File: config.mk
export PLATFORM = asap7
export DESIGN_NAME = cla_pipe_addsub
export DESIGN_NICKNAME = d
export VERILOG_FILES = /design/src/rtl/cla_pipe_addsub.sv
export SDC_FILE = /design/constraint.sdc
export NUM_CORES = 1
export LEC_CHECK = 0
export ABC_CLOCK_PERIOD_IN_PS = 730
export BUFFER_PORTS_ARGS = -buffer_cell BUFx2_ASAP7_75t_R
export CORE_AREA = 1 1 24.6 24.8
export CORNER = WC
export CTS_CLUSTER_SIZE = 30
export DETAILED_ROUTE_END_ITERATION = 6
export DIE_AREA = 0 0 25.6 25.8
export PLACE_DENSITY = 0.78
export REMOVE_ABC_BUFFERS = 1
export SYNTH_ARGS = -nofsm -noshare
export SYNTH_HDL_FRONTEND = slang
export SYNTH_SLANG_ARGS = --single-unit
File: constraint.sdc
# times in ps, capacitances in fF
create_clock -name clk -period 730 [get_ports clk]
set_clock_uncertainty 15 [all_clocks]
set_input_delay 146 -clock clk [delete_from_list [all_inputs] [get_ports clk]]
set_output_delay 146 -clock clk [all_outputs]
set_load 5 [all_outputs]
File: src/rtl/cla_pipe_addsub.sv
// cla_pipe_addsub: pipelined grouped carry-lookahead adder/subtractor; one GRP-bit group resolves per stage.
// Optional modular correction stage is built when CLA_MODRED_EN is defined.
module cla_pipe_addsub #(
    parameter int               WIDTH   = 64,
    parameter int               GRP     = 16,
    parameter logic [WIDTH-1:0] MODULUS = 64'hFFFFFFFF00000001
) (
    input  logic             clk,
    input  logic             rst_n,
    input  logic             in_valid,
    output logic             in_ready,
    input  logic [WIDTH-1:0] a_in,
    input  logic [WIDTH-1:0] b_in,
    input  logic             c_in,
    input  logic             sub_in,
    output logic             out_valid,
    input  logic             out_ready,
    output logic [WIDTH-1:0] sum_out,
    output logic             c_out
);

    localparam int NGRP = WIDTH / GRP;
    localparam int NBLK = GRP / 4;

    if ((WIDTH % GRP) != 0 || (GRP % 4) != 0) begin : g_param_check
        $error("cla_pipe_addsub: WIDTH must be a multiple of GRP and GRP a multiple of 4");
    end

    // One lookahead group: 4-bit CLA blocks whose block carries come from block P/G lookahead.
    function automatic logic [GRP:0] cla_group(input logic [GRP-1:0] a,
                                               input logic [GRP-1:0] b,
                                               input logic           cin);
        logic [GRP-1:0]  p;
        logic [GRP-1:0]  g;
        logic [GRP-1:0]  s;
        logic [NBLK-1:0] bp;
        logic [NBLK-1:0] bg;
        logic [NBLK:0]   bc;
        logic [3:0]      c;
        p = a ^ b;
        g = a & b;
        for (int j = 0; j < NBLK; j++) begin
            bp[j] = &p[4*j +: 4];
            bg[j] = g[4*j+3]
                  | (p[4*j+3] & g[4*j+2])
                  | (p[4*j+3] & p[4*j+2] & g[4*j+1])
                  | (p[4*j+3] & p[4*j+2] & p[4*j+1] & g[4*j]);
        end
        bc[0] = cin;
        for (int j = 0; j < NBLK; j++) begin
            bc[j+1] = bg[j] | (bp[j] & bc[j]);
        end
        for (int j = 0; j < NBLK; j++) begin
            c[0] = bc[j];
            for (int i = 0; i < 3; i++) begin
                c[i+1] = g[4*j+i] | (p[4*j+i] & c[i]);
            end
            s[4*j +: 4] = p[4*j +: 4] ^ c;
        end
        return {bc[NBLK], s};
    endfunction

    logic                  stall;
    logic [NGRP-1:0]       st_vld;
    logic [NGRP-1:0]       st_cy;
    logic [NGRP-1:0]       st_sub;
    logic [WIDTH-1:0]      st_a   [NGRP];
    logic [WIDTH-1:0]      st_b   [NGRP];
    logic [WIDTH-1:0]      st_sum [NGRP];
    logic [GRP:0]          grp_res [NGRP];
    logic [WIDTH-1:0]      nx_sum  [NGRP];

    logic                  res_vld;
    logic [WIDTH-1:0]      res_sum;
    logic                  res_c;
    logic                  fin_vld;
    logic [WIDTH-1:0]      fin_sum;
    logic                  fin_c;
    logic                  unused_tail;

    // A stalled output freezes the whole pipe, bubbles included.
    assign stall    = out_valid && !out_ready;
    assign in_ready = !stall;

    always_comb begin
        for (int k = 0; k < NGRP; k++) begin
            grp_res[k] = cla_group(st_a[k][k*GRP +: GRP], st_b[k][k*GRP +: GRP], st_cy[k]);
            nx_sum[k]  = st_sum[k];
            nx_sum[k][k*GRP +: GRP] = grp_res[k][GRP-1:0];
        end
    end

    always_ff @(posedge clk or negedge rst_n) begin
        if (!rst_n) begin
            st_vld <= '0;
        end else if (!stall) begin
            st_vld[0] <= in_valid;
            for (int k = 1; k < NGRP; k++) begin
                st_vld[k] <= st_vld[k-1];
            end
        end
    end

    // Subtraction enters as A + ~B + 1, so the stages never need to know the mode.
    always_ff @(posedge clk) begin
        if (!stall) begin
            st_a[0]   <= a_in;
            st_b[0]   <= sub_in ? ~b_in : b_in;
            st_cy[0]  <= sub_in | c_in;
            st_sub[0] <= sub_in;
            st_sum[0] <= '0;
            for (int k = 1; k < NGRP; k++) begin
                st_a[k]   <= st_a[k-1];
                st_b[k]   <= st_b[k-1];
                st_cy[k]  <= grp_res[k-1][GRP];
                st_sub[k] <= st_sub[k-1];
                st_sum[k] <= nx_sum[k-1];
            end
        end
    end

    assign res_vld     = st_vld[NGRP-1];
    assign res_sum     = nx_sum[NGRP-1];
    assign res_c       = grp_res[NGRP-1][GRP];
    assign unused_tail = ^{st_a[NGRP-1], st_b[NGRP-1]};

`ifdef CLA_MODRED_EN
    // Full-width grouped CLA, used once by the correction stage.
    function automatic logic [WIDTH:0] cla_full(input logic [WIDTH-1:0] a,
                                                input logic [WIDTH-1:0] b,
                                                input logic             cin);
        logic [WIDTH-1:0] s;
        logic             cy;
        logic [GRP:0]     r;
        cy = cin;
        for (int k = 0; k < NGRP; k++) begin
            r              = cla_group(a[k*GRP +: GRP], b[k*GRP +: GRP], cy);
            s[k*GRP +: GRP] = r[GRP-1:0];
            cy             = r[GRP];
        end
        return {cy, s};
    endfunction

    logic             md_vld;
    logic             md_c;
    logic             md_sub;
    logic [WIDTH-1:0] md_sum;
    logic [WIDTH:0]   md_fix;
    logic             md_apply;

    always_ff @(posedge clk or negedge rst_n) begin
        if (!rst_n) begin
            md_vld <= 1'b0;
            md_c   <= 1'b0;
            md_sub <= 1'b0;
            md_sum <= '0;
        end else if (!stall) begin
            md_vld <= res_vld;
            if (res_vld) begin
                md_sum <= res_sum;
                md_c   <= res_c;
                md_sub <= st_sub[NGRP-1];
            end
        end
    end

    // Add: subtract MODULUS when {carry,sum} >= MODULUS. Sub: add MODULUS back after a borrow.
    always_comb begin
        md_fix   = cla_full(md_sum, md_sub ? MODULUS : ~MODULUS, !md_sub);
        md_apply = md_sub ? !md_c : (md_c | md_fix[WIDTH]);
    end

    assign fin_vld = md_vld;
    assign fin_sum = md_apply ? md_fix[WIDTH-1:0] : md_sum;
    assign fin_c   = md_apply;
`else
    logic unused_mod;

    assign unused_mod = ^{MODULUS, st_sub[NGRP-1]};
    assign fin_vld    = res_vld;
    assign fin_sum    = res_sum;
    assign fin_c      = res_c;
`endif

    // Result register keeps its last value whenever nothing valid arrives.
    always_ff @(posedge clk or negedge rst_n) begin
        if (!rst_n) begin
            out_valid <= 1'b0;
            sum_out   <= '0;
            c_out     <= 1'b0;
        end else if (!stall) begin
            out_valid <= fin_vld;
            if (fin_vld) begin
                sum_out <= fin_sum;
                c_out   <= fin_c;
            end
        end
    end

endmodule

* Yosys cells after proc, flatten, opt, wreduce, memory -nomap -nowiden
Memories as Yosys holds them, arrays and structs flattened. A register that Yosys moved wholly into a read port is not among the register bits. Index checks and enable logic that the tools add are counted.
Word-level totals: word-level logic and storage cells 314, output and inout bits 67, register bits after elaboration 74, memory bits (writable) 768, memories kept 3
Cells by class: bitwise operators 283, reductions and logical operators 21, mux-type cells 2
Memories:
- st_a | words 4, width 64, read ports 4, clocked after Yosys merged registers in 0, wr ports 4, RTL line 67 | logic [WIDTH-1:0] st_a [NGRP];
- st_b | words 4, width 64, read ports 4, clocked after Yosys merged registers in 0, wr ports 4, RTL line 68 | logic [WIDTH-1:0] st_b [NGRP];
- st_sum | words 4, width 64, read ports 4, clocked after Yosys merged registers in 1, wr ports 4, RTL line 69 | logic [WIDTH-1:0] st_sum [NGRP];
Operator list (count):
- bitwise AND 1 bit | 144
- OR 1 bit | 113
- bitwise AND 16 bit | 4
- 2-to-1 mux 64 bit | 1
- NOT 64 bit | 1
- AND reduction 4 bit | 16
- XOR 16 bit | 4
- XOR 4 bit | 16
- zero test 1 bit | 3
- AND reduction 2 bit | 1
- logical AND 1 bit | 1
- 2-to-1 mux 1 bit | 1
- NOT 1 bit | 1

* Depth between registers and ports, before layout
Gate-level depths: netlist (run 1).
depth after elaboration 17, gate-level depth with buffers 16

* Worst setup path before layout (run 1)
Ideal clock, no wire load.
path kind register -> register, start point register st_cy[3], end point register sum_out[63], setup time 12.2 ps, arrival time 692.9 ps, stages on the path, launching flop included 17, setup slack 9.8 ps, path through DFFHQNx1 -> INVx1 -> FAx1 -> MAJx2 -> OA21x2 -> OAI22x1 -> AO221x1 -> BUFx6f -> AO221x2 -> FAx1 -> INVx1 -> FAx1 -> FAx1 -> XNOR2x2 -> XNOR2x2 -> AND2x2 -> AO21x1
On the way: word-level cells in the longest chain between the ends 13
RTL lines:
- start, declared | RTL line 65 | logic [NGRP-1:0] st_cy;
- start signal, assigned by index | RTL line 115 | st_cy[k] <= grp_res[k-1][GRP];
- bitwise AND 1 bit | RTL line 51 | bc[j+1] = bg[j] | (bp[j] & bc[j]);
- OR 1 bit | RTL line 51
- bitwise AND 1 bit | RTL line 51
- OR 1 bit | RTL line 51
- bitwise AND 1 bit | RTL line 51
- OR 1 bit | RTL line 51
- bitwise AND 1 bit | RTL line 56 | c[i+1] = g[4*j+i] | (p[4*j+i] & c[i]);
- OR 1 bit | RTL line 56
- bitwise AND 1 bit | RTL line 56
- OR 1 bit | RTL line 56
- bitwise AND 1 bit | RTL line 56
- OR 1 bit | RTL line 56
- XOR 4 bit | RTL line 58 | s[4*j +: 4] = p[4*j +: 4] ^ c;
- end signal, assigned | RTL line 194 | sum_out <= fin_sum;
- end, declared | RTL line 18 | output logic [WIDTH-1:0] sum_out,
No other way between the ends. A chain may end at the register's enable or synchronous reset.

==> results of run 1 <==
cell families (layout without fill, tap and decap cells):
logic type      count (synthesis)  after routing
xor+xnor                      116            116
compound gates                526            526
other cells                     1             70
buf+inv                       276            445
fa+ha+maj                      69             69
simple gates                  516            516
flops                         490            490
Yosys cell counts:
cell	n
XOR2x1	4
NAND2x1	112
NOR2x1	143
OA222x2	4
XNOR2x2	16
OA21x2	112
DFFASRHQNx1	70
INVx1	158
TIEHIx1	1
DFFHQNx1	420
AND5x1	4
AND3x1	4
BUFx2	101
INVx2	1
AOI21x1	223
AND2x2	247
XOR2x2	96
AO21x1	163
AO22x1	4
AO221x1	4
MAJx2	21
AO221x2	4
BUFx3	12
BUFx6f	4
OR2x2	5
OA211x2	4
NOR2x2	1
AOI211x1	4
FAx1	48
OAI22x1	4
power by group through the flow:
stage,sequential [mW],combinational [mW],clock (mW)
after CTS,1.32,1.15,0.456
final,1.32,1.15,0.449
after global placement,1.33,1.13,0
after global routing,1.34,1.22,0.475
after detailed placement,1.34,1.15,0
after floorplan,1.29,1.12,0
final cells by class:
class / instances / area [µm²] / area share (%)
clock buffer: 40 / 10.3 / 3.15
clock inverter: 9 / 1.76 / 0.540
inverter: 159 / 7.07 / 2.16
multi-input combinational: 1227 / 132 / 40.5
sequential: 490 / 149 / 45.6
tap: 174 / 5.07 / 1.55
tie: 70 / 3.06 / 0.937
timing repair buffer: 237 / 18.1 / 5.52
repair_timing:
| item | in CTS | in global routing |
|---|---|---|
| setup buffers | 4 | 8 |
| gates resized for setup | 1 | 3 |
| gates cloned | 0 | 0 |
| endpoints found under the setup margin | 1 | 4 |
| pin swaps | 5 | 15 |
worst paths after layout:
check | from | end | slack [ps]
min in group asynchronous | rst_n | sum_out[30]$_DFFE_PN0P_ | 21
worst max register to register | st_b[3][48]$_DFFE_PN_ | sum_out[63]$_DFFE_PN0P_ | 8
worst max-delay path | st_b[3][48]$_DFFE_PN_ | sum_out[63]$_DFFE_PN0P_ | 8
worst min register to register | st_b[1][47]$_DFFE_PN_ | st_b[2][47]$_DFFE_PN_ | 52
max in group asynchronous | rst_n | sum_out[10]$_DFFE_PN0P_ | 499
worst min-delay path | a_in[47] | st_a[0][47]$_DFFE_PN_ | 21
stage by stage:
stage,utilization [%],TNS (ps),power (mW)
after floorplan,-,-837040,2.41
after global placement,56.7,0,2.46
after detailed placement,56.7,-10.2,2.49
after CTS,59.0,-1.61,2.93
after global routing,59.1,-24.7,3.03
final,59.1,0,2.92
routing by layer:
layer	routed length (µm)	global-route usage (%)	up-vias	share of wire, %
M6	0	0	0	0
M7	0	0	-	0
M4	383	2.28	129	8.4
M2	1830	19.9	8967	40
M3	2190	16.7	575	48
M1	-	-	6598	-
M5	148	1.92	0	3.2
sequential cells by signal, indices dropped and copies added (netlist names):
signal / cells
st_b: 160
sum_out: 64
st_cy: 4
out_valid: 1
c_out: 1
st_a: 160
st_sum: 96
st_vld: 4
worst register-to-register path, stage delays in order, from the launching register on:
cell,delay [ps]
DFFHQNx1,82
INVx2,20
FAx1,45
MAJx2,48
OA21x2,33
OAI22x1,20
AO221x1,54
AO221x2,57
FAx1,32
INVx1,27
FAx1,63
FAx1,46
XNOR2x2,53
XNOR2x2,52
AND2x2,30
AO21x1,35
==> results by group, run 1 <==
Global route
  • Largest net degree at the start of global routing: 104
  • GRT Util Overall: 8.34%
  • Gr ovfl total: 0
  • Number of global-route vias before repair: 15700
  • First-pass GRT wire length: 7.45 mm

Synthesis
  • Simple-Gate Fraction of Synth Area: 15.2%
  • Xor/xnor share of the synthesized area: between 6 and 7%
  • Post-synthesis compound-gate area fraction: 18.8%
  • Cells after Synth: 1994
  • Yosys top cell area share: about two fifths
  • Register area share after synthesis: 50.1%
  • Syn Area/Cell: ~0.15 µm²
  • Yosys warns: 2
  • Mapped Area: 297 µm²
  • Synth area leader: DFFHQNx1
  • Synthesized flop and latch total: 490
  • Synth area leaders: DFFHQNx1 (41%), DFFASRHQNx1 (8.9%), AOI21x1 (8.7%), AND2x2 (7.3%), XOR2x2 (5.2%)
  • Largest family of logic cells by synthesized area: compound AO/OA/AOI/OAI gates
  • Adder-Cell Fraction of Synth Area: ~4.2%
  • Cell variety after synth: 30

Worst setup path
  • Family with the most delay on the worst path: adder cells
  • WP data arrival: approximately 840 ps
  • Crit-path cells: INVx2 -> FAx1 -> MAJx2 -> OA21x2 -> OAI22x1 -> AO221x1 -> AO221x2 -> FAx1 -> INVx1 -> FAx1 -> FAx1 -> XNOR2x2 -> XNOR2x2 -> AND2x2 -> AO21x1
  • Slowest cell delay on critical path: 82 ps
  • CP Capture Type: flop
  • Buf/Inv on CP: 2
  • Cells on worst reg2reg path: 15
  • Crit Path Category: reg -> reg
  • WP depth: 15
  • CP Launch Type: flop
  • Crit path max fanout: 2
  • Crit-path slowest cell: DFFHQNx1
  • CP most frequent cell: FAx1
  • Worst path required time: 844 ps

Pwr
  • Sw frac: 33.2%
  • Pwr/cell area: 8940 nW/µm²
  • Leak pwr: roughly 3500 nW
  • Seq pwr share: a little under half
  • Worst ir drop on vdd: 2.80 mV
  • Reported net switching power: 0.968 mW
  • Clock power share: roughly 15%
  • Logic pwr share: 39.5%
  • Int Power: 1.95 mW

Cells and area
  • Commonest non-fill, non-tap cell in the layout: DFFHQNx1
  • Most frequent cells in the layout: DFFHQNx1 (420), AND2x2 (247), AOI21x1 (223)
  • FILL cells: 2626
  • Share of cells above drive strength 1: between 30% and 40%
  • Ant diodes: 0
  • Fin area: 327 µm²
  • Finished Layout Cells: 2406
  • Nets: 2394
  • Area growth syn-to-layout: 9.85%

Worst hold path
  • Hold/Removal Path Class: in -> reg
  • Hold Crit Depth: 2

STA
  • Final WS setup: 7.87 ps
  • Relative slew slack: 20.0%
  • Setup violators final: 0
  • Final Critical Period: between 700 and 800 ps
  • Hold Fails Final Rpt: 0
  • Fmax: roughly 1.4 GHz
  • Hold Slack: between 20 and 25 ps
  • Slew @ Worst Pin: 256 ps
  • Period utilization: between 90 and 100%
  • Slew Limit Fails: 0
  • RSZ-0062 raised after global routing: true

Placement
  • Final HPWL DP: about 3.1 mm
  • I/O Buffers: 200
  • Placed cell areas: 314 µm²
  • Placed insts: 2345
  • Placement Setup Slack: -10.2 ps
  • Gpl congestion: 0.551

Route
  • Drt drc: 0
  • DR WL/cell: 1.89 µm
  • Vias: between 15000 and 20000
  • WL final: 4.55 mm
  • Antenna viol nets, final: 0
  • DR vias/cell: 6.76
  • Initial detailed-routing violation count: 477
  • Drt first pass iters: 3

Clock tree
  • Clock transition at path regs: 25 ps
  • Skew-Pair Late Insertion Delay: 141 ps
  • Hold_buf cts: 0
  • CTS tree: done
  • Root buffer cell: BUFx8
  • CTS sink cnt: between 400 and 500
  • Clock Path Buffers: 3
  • TritonCTS buffer count: 27
  • H-tree depth: 1

Floorplanning
  • Total die area: 660 µm²
  • Die height: 25.8 µm
  • CORE AREA: between 500 and 600 µm²
  • Initial Utilization: 53.8%
  • # IOs: 201
  • Die extent in x: 25.6 µm
  • Site Rows: slightly below 90

Run status
  • Status: completed

Flow run
  • Max cap viols: 0
No activity file was read; power rests on OpenSTA's default activity.
==> run 2: changes to the inputs <==
- ABC_AREA: not set -> 1
- CORE_AREA: 1 1 24.6 24.8 -> 1 1 24.8 25
- DIE_AREA: 0 0 25.6 25.8 -> 0 0 25.8 26
- PLACE_DENSITY: 0.78 -> 0.77
- REMOVE_ABC_BUFFERS: 1 -> not set
==> results by group, run 2 <==
Run status
  • Status: completed

STA
  • Setup violators final: 0 (unchanged)
  • Final Critical Period: 653 ps (-68.7 ps)
  • Fmax: 1.53 GHz (+11%)
  • Slew @ Worst Pin: 290 ps (+34.2 ps)
  • Relative slew slack: 9.37% (-11 points)
  • RSZ-0062 raised after global routing: false
  • Slew Limit Fails: 0 (unchanged)
  • Hold Fails Final Rpt: 0 (unchanged)
  • Setup_tns: 0 ps (unchanged)
  • Period utilization: 89.5% (-9.4 points)

Pwr
  • Power, Total: 3.06 mW (+4.8%)
  • Sw frac: 35.7% (+2.6 points)
  • Logic pwr share: 40.9% (+1.4 points)
  • Int Power: 1.96 mW (+0.70%)
  • Seq pwr share: 44.6% (-0.5 points)
  • Worst ir drop on vdd: 3.16 mV (+13%)
  • Pwr/cell area: 9300 nW/µm² (+4.1%)
  • Reported net switching power: 1.09 mW (+13%)
  • Leak pwr: 3480 nW (-0.14%)
  • Clock power share: 14.6% (-0.8 points)

Worst setup path
  • Crit-path cells: INVx1 -> FAx1 -> NOR2x1 -> NOR2x1 -> NAND2x1 -> AOI21x1 -> NOR2x1 -> OAI21x1 -> NAND2x1 -> FAx1 -> INVx1 -> FAx1 -> FAx1 -> XOR2x2 -> AO21x1
  • Family with the most delay on the worst path: adder cells
  • Internal reg-to-reg setup slack: 77 ps (+69 ps)
  • Crit path max fanout: 3 (+1)
  • CP Launch Type: flop
  • Crit Path Category: reg -> reg
  • FF-to-FF Start: st_cy[3]$_DFFE_PN_
  • CP most frequent cell: FAx1
  • WP data arrival: 745 ps (-91 ps)
  • Cells on worst reg2reg path: 15 (unchanged)
  • CP Capture Type: flop
  • Reg2reg end: sum_out[63]$_DFFE_PN0P_
  • Worst path required time: 821 ps (-22 ps)
  • Slowest cell delay on critical path: 86 ps (+4 ps)
  • Crit-path slowest cell: DFFHQNx1
  • Buf/Inv on CP: 2 (unchanged)

Clock tree
  • Clock Path Buffers: 3 (unchanged)
  • Hold_buf cts: 0 (unchanged)
  • Setup fix buffers added after clock tree synthesis: 0 (-4)
  • Skew-Pair Late Insertion Delay: 141 ps (about the same)
  • H-tree depth: 1 (unchanged)
  • Clock transition at path regs: 25 ps (about the same)
  • Root buffer cell: BUFx8
  • TritonCTS buffer count: 26 (-3.7%)
  • CTS resizes: 0 (-1)
  • CTS tree: done
  • CTS sink cnt: 490 (unchanged)

Placement
  • Gpl congestion: 0.554 (+0.51%)
  • Final HPWL DP: 3.67 mm (+17%)
  • Placed cell areas: 318 µm² (+1.3%)
  • Placed insts: 2481 (+5.8%)
  • I/O Buffers: 200 (unchanged)

Synthesis
  • Synth area leaders: DFFHQNx1 (41%), NOR2x1 (11%), AO21x1 (10%), DFFASRHQNx1 (8.8%), XOR2x2 (5.4%)
  • Top cells by count, synth: DFFHQNx1 (420), NOR2x1 (371), AO21x1 (361)
  • Synthesized flop and latch total: 490 (unchanged)
  • Mapped Area: 302 µm² (+1.6%)
  • Syn Area/Cell: 0.141 µm² (-5.3%)
  • Cell variety after synth: 27 (-10%)
  • Cells after Synth: 2140 (+7.3%)
  • Yosys top cell area share: 40.5% (-0.67 points)
  • Yosys warns: 2 (unchanged)
  • Register area share after synthesis: 49.3% (-0.81 points)
  • Predominant post-synthesis flop cell: DFFHQNx1
  • Most common cell in the synthesized netlist: DFFHQNx1
  • Synth area leader: DFFHQNx1
  • Async SR Flop Fraction: 14.3% (unchanged)

Flow run
  • Max cap viols: 0 (unchanged)

Cells and area
  • Ant diodes: 0 (unchanged)
  • Commonest non-fill, non-tap cell in the layout: DFFHQNx1
  • Finished Layout Cells: 2527 (+5.0%)
  • Most frequent cells in the layout: DFFHQNx1 (420), NOR2x1 (371), AO21x1 (361)
  • Nets: 2515 (+5.1%)
  • Fin util: 58.3% (-0.82 points)
  • Fin area: 329 µm² (+0.66%)
  • Share of cells above drive strength 1: 19.7% (-16 points)
  • Area growth syn-to-layout: 8.78%
  • Largest registers: st_a x160, st_b x160, st_sum x96

Global route
  • Number of global-route vias before repair: 16100 (+2.3%)
  • Gr ovfl total: 0 (unchanged)
  • First-pass GRT wire length: 8.04 mm (+7.9%)
  • Largest net degree at the start of global routing: 126 (+21%)
  • GRT Util Overall: 8.92% (+0.57 points)

Route
  • DR vias/cell: 6.88 (+1.8%)
  • Antenna viol nets, final: 0 (unchanged)
  • WL final: 5.02 mm (+10%)
  • Drt first pass iters: 4 (+1)
  • DR WL/cell: 1.99 µm (+4.9%)
  • Initial detailed-routing violation count: 505 (+5.9%)
  • Vias: 17400 (+6.9%)
  • Drt drc: 0 (unchanged)

Floorplanning
  • Die extent in x: 25.8 µm (+0.78%)
  • # IOs: 201 (unchanged)
  • Site Rows: 88 (+1.1%)
  • Total die area: 671 µm² (+1.6%)
  • CORE AREA: 565 µm² (+2.1%)
  • Die height: 26 µm (+0.78%)
  • Initial Utilization: 53.6% (-0.23 points)

Worst hold path
  • Hold/Removal Path Class: in -> async
==> run 2: changes by cell type after synthesis, sizes merged, moves of 8 or more <==
cell and delta:
BUF +11, AND2 -194, INV +75, NOR2 +228, AO21 +198, NAND2 -87, AOI21 -205, AO221 -8
MAJ -14, AOI22 +9, OR3 +125, OAI21 +130, OA21 -106
==> run 2: stage by stage <==
stage                     hold slack, ps  worst slack (ps)
after floorplan                     58.4               116
final                               7.09              76.6
after detailed placement            60.2              77.3
after CTS                           5.23              76.4
after global placement              59.8              88.5
after global routing                4.43              41.3
==> run 2: worst register-to-register path: stages (launching register included) <==
cell and delay, ps:
DFFHQNx1 86, INVx1 27, FAx1 65, NOR2x1 36
NOR2x1 22, NAND2x1 16, AOI21x1 29, NOR2x1 31
OAI21x1 25, NAND2x1 20, FAx1 32, INVx1 27
FAx1 56, FAx1 50, XOR2x2 61, AO21x1 26
==> run 2: power by group through the flow <==
stage,clock network (mW),logic (mW),registers (mW)
global placement,0,1.23,1.38
finish,0.446,1.25,1.36
CTS,0.451,1.26,1.36
floorplan,0,1.11,1.35
global route,0.468,1.32,1.38
detailed placement,0,1.25,1.39
==> run 2: worst max-delay path by stage <==
| stage | from | to | slack, ps | cells past startpoint |
|---|---|---|---|---|
| finish | st_cy[3]$_DFFE_PN_ | sum_out[63]$_DFFE_PN0P_ | 77 | 15 |
| detailed placement | st_cy[3]$_DFFE_PN_ | sum_out[63]$_DFFE_PN0P_ | 77 | 15 |
| floorplan | st_cy[3]$_DFFE_PN_ | sum_out[63]$_DFFE_PN0P_ | 116 | 15 |
| global placement | st_cy[3]$_DFFE_PN_ | sum_out[63]$_DFFE_PN0P_ | 89 | 15 |
| global route | st_cy[3]$_DFFE_PN_ | sum_out[63]$_DFFE_PN0P_ | 41 | 15 |
| CTS | st_cy[3]$_DFFE_PN_ | sum_out[63]$_DFFE_PN0P_ | 76 | 15 |
==> run 2: area by class of cell <==
type                    count  area [µm²]
flip-flops and latches    490         149
clock buffers              35        10.1
fillers                  2837         236
well taps                 176        5.13
clock inverters            11       0.933
inverters                 234        10.4
repair buffers            224        17.3
tie cells                  70        3.06
multi-input cells        1287         133
==> run 2: logic make-up after synthesis <==
kind of cell,after synthesis,share of synthesized area (%)
AOI/OAI and AO/OA,529,17.1
xor gates and xnor gates,120,6.37
adders and majority gates,55,3.54
buffers and inverters,362,6.70
DFF,490,49.3
other,1,0.0145
and+or+nand+nor,583,17.0
==> run 2: per-layer routing <==
| metal | vias to the layer above | wire length, µm | global-route usage (%) |
|---|---|---|---|
| M2 | 9514 | 2300 | 24.2 |
| M7 | - | 0 | 0 |
| M6 | 0 | 0 | 0 |
| M4 | 140 | 392 | 1.84 |
| M5 | 0 | 152 | 1.96 |
| M3 | 757 | 2180 | 15.9 |
| M1 | 6981 | - | - |
==> run 3: changes to the inputs <==
- ABC_AREA: 1 -> not set
- CORE_AREA: 1 1 24.8 25 -> 1 1 24.6 24.8
- DIE_AREA: 0 0 25.8 26 -> 0 0 25.6 25.8
- PLACE_DENSITY: 0.77 -> 0.78
==> results by group, run 3 (synthesis gave the netlist of run 1 again) <==
Cells and area
  • Most frequent cells in the layout: DFFHQNx1 (420), AND2x2 (247), AOI21x1 (223)
  • Ant diodes: 0 (unchanged)
  • Commonest non-fill, non-tap cell in the layout: DFFHQNx1
  • Area of the multi-input gates: 132 µm² (-0.45%)
  • FILL cells: 2636 (-7.1%)
  • Area growth syn-to-layout: 9.42%
  • Largest registers: st_a x160, st_b x160, st_sum x96
  • Finished Layout Cells: 2408 (-4.7%)
  • Nets: 2396 (-4.7%)
  • Register area: 149 µm² (unchanged)
  • Share of cells above drive strength 1: 35.9% (+16 points)

Global route
  • GRT Util Overall: 8.42% (-0.50 points)
  • Number of global-route vias before repair: 15300 (-5.1%)
  • Gr ovfl total: 0 (unchanged)
  • Largest net degree at the start of global routing: 102 (-19%)
  • First-pass GRT wire length: 7.45 mm (-7.4%)

Clock tree
  • CTS sink cnt: 490 (unchanged)
  • Clock Path Buffers: 3 (unchanged)
  • Hold_buf cts: 0 (unchanged)
  • Root buffer cell: BUFx8
  • CTS tree: done
  • Skew-Pair Late Insertion Delay: 140 ps (about the same)
  • H-tree depth: 1 (unchanged)
  • Clock transition at path regs: 26 ps (about the same)
  • TritonCTS buffer count: 26 (unchanged)

Pwr
  • Sw frac: 33.7% (-2.1 points)
  • Worst ir drop on vdd: 2.64 mV (-16%)
  • Int Power: 1.92 mW (-2.3%)
  • Pwr/cell area: 8900 nW/µm² (-4.4%)
  • Logic pwr share: 39.9% (-1.0 points)
  • Reported net switching power: 0.975 mW (-11%)
  • Seq pwr share: 45.7% (+1.1 points)
  • Leak pwr: 3470 nW (-0.44%)
  • Clock power share: 14.4% (-0.2 points)

Worst setup path
  • Internal reg-to-reg setup slack: 9 ps (-67 ps)
  • Crit Path Category: reg -> reg
  • WP data arrival: 832 ps (+87 ps)
  • CP most frequent cell: FAx1
  • Crit-path cells: INVx2 -> FAx1 -> MAJx2 -> OA21x2 -> OAI22x1 -> AO221x1 -> AO221x2 -> FAx1 -> INVx1 -> FAx1 -> FAx1 -> XNOR2x2 -> XNOR2x2 -> AND2x2 -> AO21x1
  • Crit-path slowest cell: DFFHQNx1
  • CP Launch Type: flop
  • Crit path max fanout: 2 (-1)
  • CP Capture Type: flop
  • Slowest cell delay on critical path: 81 ps (-5 ps)
  • Worst path required time: 841 ps (+20 ps)

Route
  • DR WL/cell: 1.91 µm (-3.6%)
  • Drt first pass iters: 4 (unchanged)
  • Antenna viol nets, final: 0 (unchanged)
  • Wl on M2: 1.94 mm (-15%)
  • Wire length on M3: 2.13 mm (-2.2%)
  • Drt drc: 0 (unchanged)
  • DR vias/cell: 6.79 (-1.3%)
  • WL final: 4.61 mm (-8.1%)
  • Vias: 16400 (-6.0%)
  • M4 wire length: 374 µm (-4.6%)
  • Initial detailed-routing violation count: 447 (-11%)

STA
  • Hold Fails Final Rpt: 0 (unchanged)
  • Relative slew slack: 28.4% (+19 points)
  • Slew Limit Fails: 0 (unchanged)
  • Slew @ Worst Pin: 229 ps (-60.8 ps)
  • Period utilization: 98.7% (+9.2 points)
  • Final WS setup: 9.41 ps (-67.2 ps)
  • RSZ-0062 raised after global routing: true
  • Hold Slack: 19.0 ps (+11.9 ps)
  • Fmax: 1.39 GHz (-9.3%)
  • Setup violators final: 0 (unchanged)
  • Final Critical Period: 721 ps (+67.2 ps)

Placement
  • I/O Buffers: 200 (unchanged)
  • Final HPWL DP: 3.36 mm (-8.3%)
  • Gpl congestion: 0.552 (-0.40%)
  • Placement Setup Slack: 4.19 ps (-73.1 ps)
  • Placed insts: 2353 (-5.2%)

Floorplanning
  • CORE AREA: 553 µm² (-2.0%)
  • Site Rows: 87 (-1.1%)
  • # IOs: 201 (unchanged)
  • Die extent in x: 25.6 µm (-0.78%)
  • Initial Utilization: 53.8% (+0.23 points)
  • Total die area: 660 µm² (-1.5%)
  • Die height: 25.8 µm (-0.77%)

Flow run
  • Max cap viols: 0 (unchanged)

Worst hold path
  • Hold/Removal Path Class: in -> async

Run status
  • Status: completed
-- run 3: final timing paths --
check,start,to,cells after the start
max,st_b[3][48]$_DFFE_PN_,sum_out[63]$_DFFE_PN0P_,15
min,rst_n,sum_out[20]$_DFFE_PN0P_,1
max reg2reg,st_b[3][48]$_DFFE_PN_,sum_out[63]$_DFFE_PN0P_,15
min reg2reg,st_sum[1][6]$_DFFE_PN_,st_sum[2][6]$_DFFE_PN_,1
max in group asynchronous,rst_n,sum_out[15]$_DFFE_PN0P_,2
min in group clk,a_in[27],st_a[0][27]$_DFFE_PN_,2
-- run 3: routing by layer --
layer,vias up,part of all wire [%],global-route usage (%)
M4,145,8.1,1.95
M6,0,0,0
M5,0,3.5,2.08
M7,-,0,0
M2,8931,42,21.6
M3,674,46,15.8
M1,6600,-,-
-- run 3: power by group through the flow --
stage | Combinational [mW] | Clock [mW] | Sequential, mW
global placement | 1.13 | 0 | 1.34
CTS | 1.15 | 0.424 | 1.32
detailed placement | 1.15 | 0 | 1.35
finish | 1.15 | 0.418 | 1.32
global route | 1.22 | 0.441 | 1.34
floorplan | 1.03 | 0 | 1.32
-- run 3: worst max-delay path, delay by kind of cell, from the launching register on --
kind | cells | cell delay [ps]
XOR/XNOR | 2 | 105
flip-flops | 1 | 81
AND/OR/NAND/NOR | 1 | 29
AO/OA/AOI/OAI | 5 | 201
adder cells (fa/ha/maj) | 5 | 227
buffers and inverters | 2 | 49
-- run 3: cell type report --
| cell class | instances | area share [%] |
|---|---|---|
| clock buffer | 33 | 2.70 |
| clock inverter | 15 | 0.560 |
| inverter | 159 | 2.17 |
| multi-input combinational | 1227 | 40.7 |
| sequential | 490 | 45.8 |
| tap | 174 | 1.56 |
| tie | 70 | 0.941 |
| timing repair buffer | 240 | 5.60 |
-- run 3: metrics by stage --
stage                     power (mW)  util [%]  TNS, ps  cell area [µm²]
final                           2.90      58.9        0              325
after global routing            3.00      58.9    -14.5              325
after CTS                       2.90      58.8        0              325
after detailed placement        2.49      56.8        0              314
after global placement          2.47      56.8        0              314
after floorplan                 2.35         -        0              300
-- run 3: timing repair --
action                     CTS  global route
pin swaps                    1            15
setup buffers                1             6
resized for setup            0             3
setup endpoints to repair    1             4
